$ cat src/rtl/fetch_queue.sv
// Instruction fetch queue: buffers {pc, instr} IMEM responses for decode and discards stale responses after a redirect.
// Optional same-cycle bypass of an empty queue is enabled by defining FQ_BYPASS_EN.
`ifndef PC_WIDTH
`define PC_WIDTH 32
`endif

module fetch_queue #(
  parameter int                 DEPTH    = 4,
  parameter int                 PC_W     = `PC_WIDTH,
  parameter int                 INSTR_W  = 32,
  parameter int                 IMEM_LAT = 1,
  parameter logic [INSTR_W-1:0] NOP      = 32'h0000_0013
) (
  input  logic                   clk,
  input  logic                   rst_n,
  input  logic                   flush,
  input  logic                   in_valid,
  input  logic [PC_W-1:0]        in_pc,
  input  logic [INSTR_W-1:0]     in_instr,
  output logic                   out_valid,
  input  logic                   out_ready,
  output logic [PC_W-1:0]        out_pc,
  output logic [INSTR_W-1:0]     out_instr,
  output logic                   fq_stall,
  output logic [$clog2(DEPTH):0] fq_count
);

  localparam int AW = $clog2(DEPTH);
  localparam int CW = AW + 1;

  logic [AW-1:0]      wr_ptr;
  logic [AW-1:0]      rd_ptr;
  logic [CW-1:0]      count;
  logic [1:0]         drop_cnt;
  logic [PC_W-1:0]    pc_mem    [DEPTH];
  logic [INSTR_W-1:0] instr_mem [DEPTH];

  logic head_valid;
  logic accept;
  logic bypass;
  logic take;
  logic pop_mem;
  logic push_mem;

  assign head_valid = (count != '0);
  assign accept     = in_valid && (drop_cnt == 2'd0) && !flush;

`ifdef FQ_BYPASS_EN
  assign bypass = accept && !head_valid;
`else
  assign bypass = 1'b0;
`endif

  // A bypassed entry consumed in the same cycle never touches storage.
  assign take     = bypass && out_ready;
  assign pop_mem  = head_valid && out_ready;
  assign push_mem = accept && !take && ((count < CW'(DEPTH)) || pop_mem);

  always_ff @(posedge clk or negedge rst_n) begin
    if (!rst_n) begin
      wr_ptr   <= '0;
      rd_ptr   <= '0;
      count    <= '0;
      drop_cnt <= 2'd0;
    end else if (flush) begin
      wr_ptr   <= '0;
      rd_ptr   <= '0;
      count    <= '0;
      drop_cnt <= 2'(IMEM_LAT);
    end else begin
      if (drop_cnt != 2'd0) drop_cnt <= drop_cnt - 2'd1;
      if (push_mem) wr_ptr <= wr_ptr + 1'b1;
      if (pop_mem)  rd_ptr <= rd_ptr + 1'b1;
      if (push_mem && !pop_mem)      count <= count + 1'b1;
      else if (pop_mem && !push_mem) count <= count - 1'b1;
    end
  end

  always_ff @(posedge clk) begin
    if (push_mem) begin
      pc_mem[wr_ptr]    <= in_pc;
      instr_mem[wr_ptr] <= in_instr;
    end
  end

  always_comb begin
    out_valid = head_valid || bypass;
    out_pc    = '0;
    out_instr = NOP;
    if (head_valid) begin
      out_pc    = pc_mem[rd_ptr];
      out_instr = instr_mem[rd_ptr];
    end else if (bypass) begin
      out_pc    = in_pc;
      out_instr = in_instr;
    end
  end

  assign fq_stall = (count >= CW'(DEPTH - 1));
  assign fq_count = count;

endmodule
$ cat config.mk
export PLATFORM = asap7
export DESIGN_NAME = fetch_queue
export DESIGN_NICKNAME = d
export VERILOG_FILES = /design/src/rtl/fetch_queue.sv
export SDC_FILE = /design/constraint.sdc
export NUM_CORES = 1
export LEC_CHECK = 0
export BUFFER_PORTS_ARGS = -buffer_cell BUFx2_ASAP7_75t_R
export CAP_MARGIN = 20
export CORE_UTILIZATION = 59
export CORNER = WC
export CTS_CLUSTER_DIAMETER = 10
export CTS_CLUSTER_SIZE = 8
export DETAILED_ROUTE_END_ITERATION = 10
export GPL_TIMING_DRIVEN = 0
export PLACE_DENSITY = 0.81
export SLEW_MARGIN = 20
export SYNTH_ARGS = -nofsm -noshare
export SYNTH_HDL_FRONTEND = slang
export SYNTH_SLANG_ARGS = --single-unit
export TNS_END_PERCENT = 1
$ cat constraint.sdc
# times in ps, capacitances in fF
create_clock -name clk -period 520 [get_ports clk]
set_clock_uncertainty 10 [all_clocks]
set_input_delay 104 -clock clk [delete_from_list [all_inputs] [get_ports clk]]
set_output_delay 104 -clock clk [all_outputs]
set_load 5 [all_outputs]
==> results of run 1 <==
-- what timing repair did --
item,in CTS,in global routing
gates resized for setup,299,5
endpoints found under the hold margin,234,0
gates cloned,1,0
hold buffers,67,0
setup buffers,5,0
setup endpoints to repair,65,66
pin swaps,30,4
-- cell families (layout without fill, tap and decap cells) --
| family | after synthesis | in the layout |
|---|---|---|
| simple gates | 417 | 417 |
| xor+xnor | 2 | 2 |
| buf+inv | 247 | 503 |
| flops | 265 | 265 |
| other cells | 1 | 9 |
| compound gates | 454 | 454 |
-- worst max-delay path, delay by kind of cell, from the launching register on --
family          cells  cell delay, ps
buf+inv             4             143
compound gates      2              95
flops               1              87
simple gates        1              14
-- state kept, by name, summed over array words and instances (netlist names) --
signal / flops
wr_ptr: 2
rd_ptr: 2
fq_count: 3
drop_cnt: 2
instr_mem: 128
pc_mem: 128
-- Yosys cell counts, types with 2 or more instances --
cell and number:
AO21x1 196, XNOR2x2 2, OR2x2 2, INVx1 141, AND4x1 2, BUFx6f 24, OA211x2 128, DFFHQNx1 256
AND3x1 10, BUFx3 13, OR3x1 9, NAND2x1 195, NOR2x1 196, OA21x2 128, DFFASRHQNx1 9, BUFx4f 4
BUFx2 65
-- per-layer routing --
metal,GRT usage,vias to the layer above,share of wire
M7,0,-,0
M4,0.0271,132,0.11
M1,-,5036,-
M6,0,0,0
M2,0.287,6754,0.38
M3,0.249,802,0.48
M5,0.0259,0,0.031
-- through the flow --
step	cells	TNS, ps	setup WS [ps]
2_1_floorplan	1394	0	55.8
3_5_place_dp	1656	-523	-12.8
3_3_place_gp	1656	-491	-12.5
5_1_grt	1776	-5693	-96.7
4_1_cts	1776	-4609	-78.2
6_report	1776	-4528	-77.1
-- final cells by class --
cell class / instances / area [um^2] / share of cell area
timing repair buffer: 209 / 19.9 / 0.0943
tap: 126 / 3.67 / 0.0174
clock buffer: 45 / 6.90 / 0.0326
buffer: 106 / 13.5 / 0.0639
multi-input combinational: 873 / 82.5 / 0.390
inverter: 141 / 6.25 / 0.0296
tie: 9 / 0.394 / 0.00186
sequential: 265 / 78.1 / 0.369
clock inverter: 2 / 0.175 / 0.000828
-- worst max path at each step --
stage,depth (start not counted),end,start,slack (ps)
after CTS,7,out_pc[24],rd_ptr[0],-78
final,7,out_pc[2],rd_ptr[0],-77
after floorplan,8,instr_mem[2][10],out_ready,56
after global placement,5,out_pc[0],fq_count[0],-12
after global routing,7,out_pc[2],rd_ptr[0],-97
after detailed placement,5,out_pc[0],fq_count[0],-13
-- power groups by stage --
| stage | clock [mW] | sequential [mW] | combinational, mW |
|---|---|---|---|
| global route | 0.373 | 0.690 | 0.334 |
| detailed placement | 0 | 0.699 | 0.290 |
| finish | 0.355 | 0.685 | 0.319 |
| global placement | 0 | 0.698 | 0.288 |
| floorplan | 0 | 0.694 | 0.250 |
| CTS | 0.357 | 0.685 | 0.318 |
==> metrics.md, run 1 <==
| Metric | Value |
|---|---|
| Vias/cell | `7.16` |
| Gr usage total | `0.121` |
| DRT M2 WL | `1.42 mm` |
| Area Overhead vs Synth | `19.7%` |
| WL M4 | `430 um` |
| Die X-Extent | `around 19 um` |
| Post-synth cell types | `23` |
| Final setup violation count | `65` |
| Placed Area | `191 um^2` |
| Simple-Gate Fraction of Synth Area | `0.208` |
| Finished Core Util | `0.721` |
| CTS buffer count | `39` |
| Initial Utilization | `0.603` |
| Drt drc | `0` |
| Final net count | `1,713` |
| CTS tree | `built` |
| Total power | `1.36 mW` |
| Post-synthesis compound-gate area fraction | `0.257` |
| Routed M3 length | `1.78 mm` |
| Setup ws final | `-77.1 ps` |
| Int Pwr | `1.01 mW` |
| Synth area leaders | `DFFHQNx1 42%, AO21x1 9.7%, NOR2x1 9.7%` |
| Post-Syn Area | `177 um^2` |
| Final wirelength | `between 3 and 4 mm` |
| Total global routing overflow | `0` |
| Pin count of the biggest net entering global routing | `11` |
| Worst slew pin tran | `~96 ps` |
| Share of cells above drive strength 1 | `0.381` |
| Post-DP HPWL | `2.51 mm` |
| Drt pass-1 iters | `4` |
| Final Hold Vio Count | `0` |
| Crit path DAT | `between 400 and 500 ps` |
| R2R cell count | `8` |
| Worst vdd ir | `3.27 mV` |
| Root Driver | `BUFx4` |
| FILL cells | `~1,400` |
| Register area share after synthesis | `0.442` |
| Num rows | `between 60 and 70` |
| #FFs+latches synth | `around 270` |
| CTS Sinks | `265` |
| Area of the die | `372 um^2` |
| Sequential share of power | `0.504` |
| CP endpoint kind | `primary output` |
| WS Path Type | `register to primary output` |
| Max cap viols | `0` |
| F_max | `1.67 GHz` |
| Most common cell after layout, fill and taps aside | `DFFHQNx1` |
| Cell at the slowest stage of the critical path | `DFFASRHQNx1` |
| First-pass GRT wire length | `5.79 mm` |
| Largest family of logic cells by synthesized area | `compound AO/OA/AOI/OAI gates` |
| Crit Path Max Fanout | `10` |
| Status | `finished, violations left` |
| Clk pwr share | `0.261` |
| RD Place Congestion | `0.543` |
| I/O Buffers | `136` |
| H-tree depth | `2` |
| P_leak | `3030 nW` |
| Max incr delay on CP | `87 ps` |
| Most area-hungry cell type in the Yosys netlist | `DFFHQNx1` |
| Reg2Reg Capture Point | `pc_mem[2][24]` |
| Hold WS | `7.94 ps` |
| Latest clock arrival within the worst-skew pair | `136 ps` |
| Ys Warns | `1` |
| I/O Pins | `138` |
| Vias in the first global route | `11,700` |
| Via count | `12,700` |
| Failing checks | `negative setup slack` |
| Worst R2R Start | `fq_count[2]` |
| CP startpoint kind | `register` |
| Antenna-violating nets left | `0` |
| Combinational power share | `0.235` |
| Core region area | `293 um^2` |
| Worst-case clock buffer depth | `3` |
| Pwr per Cell Area | `roughly 6400 nW/um^2` |
| Clock slew at reported path FFs | `21 ps` |
| Min Tclk post-route | `between 500 and 600 ps` |
| Number of antenna diodes | `0` |
| Share of the synthesized area in the top cell type | `0.423` |
| Initial drt markers | `230` |
| Critical Path RT | `406 ps` |
| Period utilization | `1.15` |
| Max_slew headroom | `0.701` |
| Final instance area | `between 200 and 250 um^2` |
| Die span in y | `19.3 um` |
| Most common flop cell mapped by yosys | `DFFHQNx1` |
| Mean area per synthesized cell | `roughly 0.13 um^2` |
| Post-synthesis xor/xnor area fraction | `0.00182` |
| Most frequent cells in the layout | `256 x DFFHQNx1, 196 x AO21x1, 196 x NOR2x1` |
| Avg WL per Cell | `2.11 um` |
| RSZ-0062 raised after global routing | `yes` |
| Hold WC Path Type | `input port to asynchronous set/reset pin` |
| Post-Synthesis Cells | `roughly 1,400` |
| Switching share of power | `0.258` |
| Net switching power | `351 uW` |
| Cell Chain, Critical Path | `BUFx6f > BUFx12f > BUFx12f > NAND2x1 > OA211x2 > OA21x2 > BUFx6f` |
| Async SR Flop Fraction | `0.0340` |
| Reg2reg setup slack | `about 21 ps` |
| Slew Viols, Final | `0` |
| Adder-Cell Fraction of Synth Area | `0` |
Power figures use the tool's default switching activity.
==> run 2: changes to the inputs <==
BUFFER_PORTS_ARGS = default   (was -buffer_cell BUFx2_ASAP7_75t_R)
CORE_UTILIZATION = 63   (was 59)
DONT_BUFFER_PORTS = 1   (was default)
==> metrics.md, run 2 (synthesis results as in run 1) <==
| Metric | Value |
|---|---|
| I/O Buffers | `0 (was 136)` |
| Worst slew pin tran | `95.1 ps (was 95.8 ps)` |
| WL M4 | `464 um (was 430 um)` |
| Final Non-Filler Cells | `1,769 (was 1,776)` |
| WS Path Type | `register to primary output (unchanged)` |
| Most common cell after layout, fill and taps aside | `DFFHQNx1 (unchanged)` |
| Placed cell count | `1,516 (was 1,656)` |
| Final instance area | `207 um^2 (was 211 um^2)` |
| Die span in y | `18.7 um (was 19.3 um)` |
| CP endpoint kind | `primary output (unchanged)` |
| Number of antenna diodes | `0 (unchanged)` |
| Cell repeated most along the worst path | `BUFx6f` |
| Worst vdd ir | `4.69 mV (was 3.27 mV)` |
| RSZ-0062 raised after global routing | `yes (unchanged)` |
| Final net count | `1,709 (was 1,713)` |
| Final setup violation count | `64 (was 65)` |
| CTS tree | `built (unchanged)` |
| Hold WC Path Type | `input port to asynchronous set/reset pin (unchanged)` |
| Int Pwr | `1.02 mW (was 1.01 mW)` |
| H-tree depth | `2 (unchanged)` |
| Pin count of the biggest net entering global routing | `11 (unchanged)` |
| Placed Area | `180 um^2 (was 191 um^2)` |
| Hold WS | `6.94 ps (was 7.94 ps)` |
| Num rows | `61 (was 63)` |
| Final wirelength | `3.92 mm (was 3.75 mm)` |
| Total global routing overflow | `0 (unchanged)` |
| Max incr delay on CP | `89 ps (was 87 ps)` |
| Initial Utilization | `0.643 (was 0.603)` |
| Cell at the slowest stage of the critical path | `DFFASRHQNx1 (unchanged)` |
| CTS buffer count | `39 (unchanged)` |
| Gr usage total | `0.134 (was 0.121)` |
| DRT M2 WL | `1.42 mm (about the same)` |
| Max cap viols | `0 (unchanged)` |
| Net switching power | `355 uW (was 351 uW)` |
| Vias in the first global route | `11,900 (was 11,700)` |
| Crit path DAT | `466 ps (was 483 ps)` |
| Share of cells above drive strength 1 | `0.383 (was 0.381)` |
| Avg WL per Cell | `2.22 um (was 2.11 um)` |
| Critical Path RT | `406 ps (about the same)` |
| Crit Path Max Fanout | `7 (was 10)` |
| Failing checks | `negative setup slack (unchanged)` |
| Area Overhead vs Synth | `17.1% (was 19.7%)` |
| Post-DP HPWL | `2.47 mm (was 2.51 mm)` |
| CP startpoint kind | `register (unchanged)` |
| Root Driver | `BUFx4 (unchanged)` |
| Antenna-violating nets left | `0 (unchanged)` |
| Via count | `12,900 (was 12,700)` |
| Period utilization | `1.12 (was 1.15)` |
| Min Tclk post-route | `580 ps (was 597 ps)` |
| RD Place Congestion | `0.538 (was 0.543)` |
| Most frequent cells in the layout | `256 x DFFHQNx1, 226 x BUFx2, 196 x NOR2x1 (was 256 x DFFHQNx1, 196 x AO21x1, 196 x NOR2x1)` |
| Routed M3 length | `1.90 mm (was 1.78 mm)` |
| Pwr per Cell Area | `6640 nW/um^2 (was 6430 nW/um^2)` |
| CTS Sinks | `265 (unchanged)` |
| First-pass GRT wire length | `5.98 mm (was 5.79 mm)` |
| Total power | `1.37 mW (was 1.36 mW)` |
| F_max | `1.72 GHz (was 1.67 GHz)` |
| Drt drc | `0 (unchanged)` |
| Drt pass-1 iters | `4 (unchanged)` |
| Initial drt markers | `264 (was 230)` |
| Status | `finished, violations left (unchanged)` |
| Setup ws final | `-60.3 ps (was -77.1 ps)` |
| Combinational power share | `0.235 (about the same)` |
| I/O Pins | `138 (unchanged)` |
| Worst-case clock buffer depth | `3 (unchanged)` |
| Slew Viols, Final | `0 (unchanged)` |
| Switching share of power | `0.259 (was 0.258)` |
| Clock slew at reported path FFs | `22 ps (was 21 ps)` |
| Area of the die | `351 um^2 (was 372 um^2)` |
| Clk pwr share | `0.266 (was 0.261)` |
| Core region area | `275 um^2 (was 293 um^2)` |
| Latest clock arrival within the worst-skew pair | `135 ps (was 136 ps)` |
| Max_slew headroom | `0.703 (was 0.701)` |
| Vias/cell | `7.32 (was 7.16)` |
| Die X-Extent | `18.7 um (was 19.3 um)` |
| Sequential share of power | `0.499 (was 0.504)` |
| Finished Core Util | `0.753 (was 0.721)` |
| Final Hold Vio Count | `0 (unchanged)` |
| Cell Chain, Critical Path | `BUFx6f > BUFx12f > BUFx6f > NAND2x1 > OA211x2 > OA21x2 (was BUFx6f > BUFx12f > BUFx12f > NAND2x1 > OA211x2 > OA21x2 > BUFx6f)` |
| P_leak | `2730 nW (was 3030 nW)` |
[run 2: cell types whose count changed in the layout (fill, tap and decap cells not counted), sizes merged]
cell / before / now
INV: 143 / 142
BUF: 360 / 358
[run 2: worst max-delay path, delay by kind of cell (launching register included)]
family	cells	cell delay (ps)
buffers and inverters	3	112
AOI/OAI and AO/OA	2	106
DFF	1	89
and+or+nand+nor	1	14
[run 2: repair_timing]
action                                  CTS  global route
pin swaps                                25            16
endpoints found under the setup margin   66            69
hold buffers                            198             0
setup buffers                             3             0
gates resized for setup                 117             8
gates cloned                              3             1
hold endpoints to repair                270             0
[run 2: power by group through the flow]
stage          sequential (mW)  clock, mW  combinational, mW
3_5_place_dp             0.699          0              0.270
5_1_grt                  0.691      0.384              0.338
4_1_cts                  0.686      0.366              0.319
2_1_floorplan            0.694          0              0.250
3_3_place_gp             0.698          0              0.267
6_report                 0.686      0.366              0.322
[run 2: worst paths after layout]
| check | from | endpoint | slack, ps | cells after the start |
|---|---|---|---|---|
| setup / recovery | rd_ptr[0] | out_pc[1] | -60 | 6 |
| hold / removal | rst_n | fq_count[0] | 7 | 3 |
| setup reg to reg | fq_count[2] | instr_mem[3][22] | 10 | 8 |
| hold reg to reg | instr_mem[2][23] | instr_mem[2][23] | 89 | 2 |
| max in group asynchronous | rst_n | fq_count[2] | 466 | 3 |
| min in group clk | in_valid | wr_ptr[0] | 21 | 2 |
[run 2: per-layer routing]
layer  track usage  part of all wire  up-vias
M1               -                 -     5029
M2           0.304              0.36     6883
M3           0.280              0.49      889
M4          0.0359              0.12      142
M5          0.0310             0.034        0
M6               0                 0        0
M7               0                 0        -
[run 2: final cells by class]
type | instances | area [um^2]
Clock inverter | 1 | 0.102
Inverter | 141 | 6.27
Timing Repair Buffer | 205 | 15.3
Buffer | 106 | 13.3
Tie cell | 9 | 0.394
Fill cell | 1371 | 68.0
Clock buffer | 47 | 7.25
Multi-Input combinational cell | 873 | 82.5
Sequential cell | 265 | 78.1
Tap cell | 122 | 3.56
[run 2: through the flow]
stage / setup slack, ps / setup TNS, ps
CTS: -59.6 / -3643
finish: -60.3 / -3670
global route: -76.1 / -4697
global placement: -9.11 / -70.8
detailed placement: -5.84 / -42.5
floorplan: 55.8 / 0
==> run 3: changes to the inputs <==
CORE_ASPECT_RATIO = 1.25   (was default)
CORE_MARGIN = 1.5   (was default)
==> metrics.md, run 3 (synthesis results as in run 1) <==
| Metric | Value |
|---|---|
| FILL cells | `1,399 (was 1,371)` |
| CP endpoint kind | `primary output (unchanged)` |
| Pwr per Cell Area | `6620 nW/um^2 (was 6640 nW/um^2)` |
| Latest clock arrival within the worst-skew pair | `138 ps (was 135 ps)` |
| Num rows | `68 (was 61)` |
| Crit Path Max Fanout | `8 (was 7)` |
| Max_slew headroom | `0.554 (was 0.703)` |
| Via count | `12,700 (was 12,900)` |
| CTS tree | `built (unchanged)` |
| Core region area | `275 um^2 (about the same)` |
| Pre-CTS WS | `-19.9 ps (was -5.84 ps)` |
| Share of cells above drive strength 1 | `0.382 (was 0.383)` |
| Die X-Extent | `18.0 um (was 18.7 um)` |
| Initial Utilization | `0.643 (about the same)` |
| Clock slew at reported path FFs | `21 ps (was 22 ps)` |
| Critical Path RT | `406 ps (about the same)` |
| Gr usage total | `0.121 (was 0.134)` |
| Status | `finished, violations left (unchanged)` |
| Hold WC Path Type | `input port to register (was input port to asynchronous set/reset pin)` |
| Final Non-Filler Cells | `1,781 (was 1,769)` |
| Placed cell count | `1,530 (was 1,516)` |
| Most frequent cells in the layout | `256 x DFFHQNx1, 219 x BUFx2, 196 x NOR2x1 (was 256 x DFFHQNx1, 226 x BUFx2, 196 x NOR2x1)` |
| WS Path Type | `register to primary output (unchanged)` |
| Failing checks | `negative setup slack (unchanged)` |
| H-tree depth | `2 (unchanged)` |
| Pin count of the biggest net entering global routing | `11 (unchanged)` |
| Setup ws final | `-66.7 ps (was -60.3 ps)` |
| Cell at the slowest stage of the critical path | `DFFASRHQNx1 (unchanged)` |
| P_leak | `2750 nW (was 2730 nW)` |
| F_max | `1.70 GHz (was 1.72 GHz)` |
| Final net count | `1,708 (was 1,709)` |
| First-pass GRT wire length | `6.17 mm (was 5.98 mm)` |
| Drt drc | `0 (unchanged)` |
| Area of the multi-input gates | `82.5 um^2 (unchanged)` |
| I/O Buffers | `0 (unchanged)` |
| CP startpoint kind | `register (unchanged)` |
| Cell Chain, Critical Path | `INVx3 > BUFx6f > OA211x2 > OR3x2 (was BUFx6f > BUFx12f > BUFx6f > NAND2x1 > OA211x2 > OA21x2)` |
| Post-DP HPWL | `2.59 mm (was 2.47 mm)` |
| R2R cell count | `8 (unchanged)` |
| Number of antenna diodes | `0 (unchanged)` |
| Area of the die | `390 um^2 (was 351 um^2)` |
| Max incr delay on CP | `115 ps (was 89 ps)` |
| CTS buffer count | `39 (unchanged)` |
| Worst vdd ir | `2.87 mV (was 4.69 mV)` |
| Vias in the first global route | `12,100 (was 11,900)` |
| Slew Viols, Final | `0 (unchanged)` |
| WP depth | `4 (was 6)` |
| Worst hold path depth | `2` |
| Crit path DAT | `473 ps (was 466 ps)` |
| Finished Core Util | `0.755 (was 0.753)` |
| Total global routing overflow | `0 (unchanged)` |
| Drt pass-1 iters | `4 (unchanged)` |
| RD Place Congestion | `0.552 (was 0.538)` |
| Most common cell after layout, fill and taps aside | `DFFHQNx1 (unchanged)` |
| Vias/cell | `7.11 (was 7.32)` |
| Antenna-violating nets left | `0 (unchanged)` |
| Worst-case clock buffer depth | `3 (unchanged)` |
| Crit path buffers/inverters | `2 (was 3)` |
| Final Hold Vio Count | `0 (unchanged)` |
| FF/Latch Area | `78.1 um^2 (unchanged)` |
| Die span in y | `21.7 um (was 18.7 um)` |
| Delay-heaviest family, CP | `flip-flops (was buffers and inverters)` |
| I/O Pins | `138 (unchanged)` |
| Final wirelength | `3.99 mm (was 3.92 mm)` |
| Max cap viols | `0 (unchanged)` |
| CTS Sinks | `265 (unchanged)` |
| Avg WL per Cell | `2.24 um (was 2.22 um)` |
| Area Overhead vs Synth | `17.5% (was 17.1%)` |
| Period utilization | `1.13 (was 1.12)` |
| Worst slew pin tran | `143 ps (was 95.1 ps)` |
| Root Driver | `BUFx4 (unchanged)` |
| Hold WS | `18.5 ps (was 6.94 ps)` |
| Initial drt markers | `199 (was 264)` |
| RSZ-0062 raised after global routing | `yes (unchanged)` |
| Final setup violation count | `64 (unchanged)` |
| Min Tclk post-route | `587 ps (was 580 ps)` |
-- run 3: cell count changes in the layout (fill, tap and decap cells not counted), moves of 2 or more --
cell    before  now
BUFx6f      32   35
BUFx2      226  219
BUFx3       29   27
BUFx4f      17   21
-- run 3: cell type report --
class	instances	share of cell area
sequential	265	0.376
inverter	141	0.0302
timing repair buffer	204	0.0730
clock buffer	46	0.0346
clock inverter	1	0.000492
tie	9	0.00190
tap	136	0.0191
buffer	106	0.0665
multi-input combinational	873	0.398
-- run 3: what timing repair did --
action / in CTS / in global routing
cloned: 1 / 1
pin swaps: 28 / 25
gates resized for setup: 95 / 45
endpoints found under the hold margin: 270 / 0
setup buffers: 3 / 0
endpoints found under the setup margin: 66 / 100
hold buffers: 199 / 0
-- run 3: routing by layer --
metal | routed length, um | global-route usage | vias to the layer above | share of wire
M4 | 407 | 0.0315 | 117 | 0.10
M7 | 0 | 0 | - | 0
M6 | 0 | 0 | 0 | 0
M5 | 106 | 0.0249 | 0 | 0.027
M2 | 1410 | 0.259 | 6777 | 0.35
M1 | - | - | 5026 | -
M3 | 2070 | 0.268 | 751 | 0.52
-- run 3: worst register-to-register path, delay by kind of cell (launching register included) --
| kind | cells | stage delay [ps] |
|---|---|---|
| compound gates | 1 | 38 |
| buf+inv | 4 | 179 |
| flops | 1 | 91 |
| simple gates | 3 | 171 |
-- run 3: path summary, 6_finish.rpt --
path | startpoint | to | slack, ps
max in group asynchronous | rst_n | drop_cnt[1] | 444
max reg2reg | fq_count[2] | instr_mem[3][30] | 8
min reg2reg | instr_mem[2][10] | instr_mem[2][10] | 90
min | in_valid | wr_ptr[0] | 19
max | rd_ptr[1] | out_instr[1] | -67
min in group asynchronous | rst_n | fq_count[1] | 27
-- run 3: where the power goes --
| group | internal [mW] | switching [mW] | leakage [nW] |
|---|---|---|---|
| Clock | 0.204 | 0.160 | 134 |
| Sequential | 0.620 | 0.0652 | 841 |
| Combinational | 0.192 | 0.129 | 1780 |
-- run 3: metrics by stage --
step / setup TNS, ps / cell area, um^2 / total power, mW
finish: -3893 / 207 / 1.37
global route: -5248 / 207 / 1.41
CTS: -4000 / 205 / 1.37
detailed placement: -167 / 181 / 0.969
global placement: -130 / 181 / 0.965
floorplan: 0 / 177 / 0.944
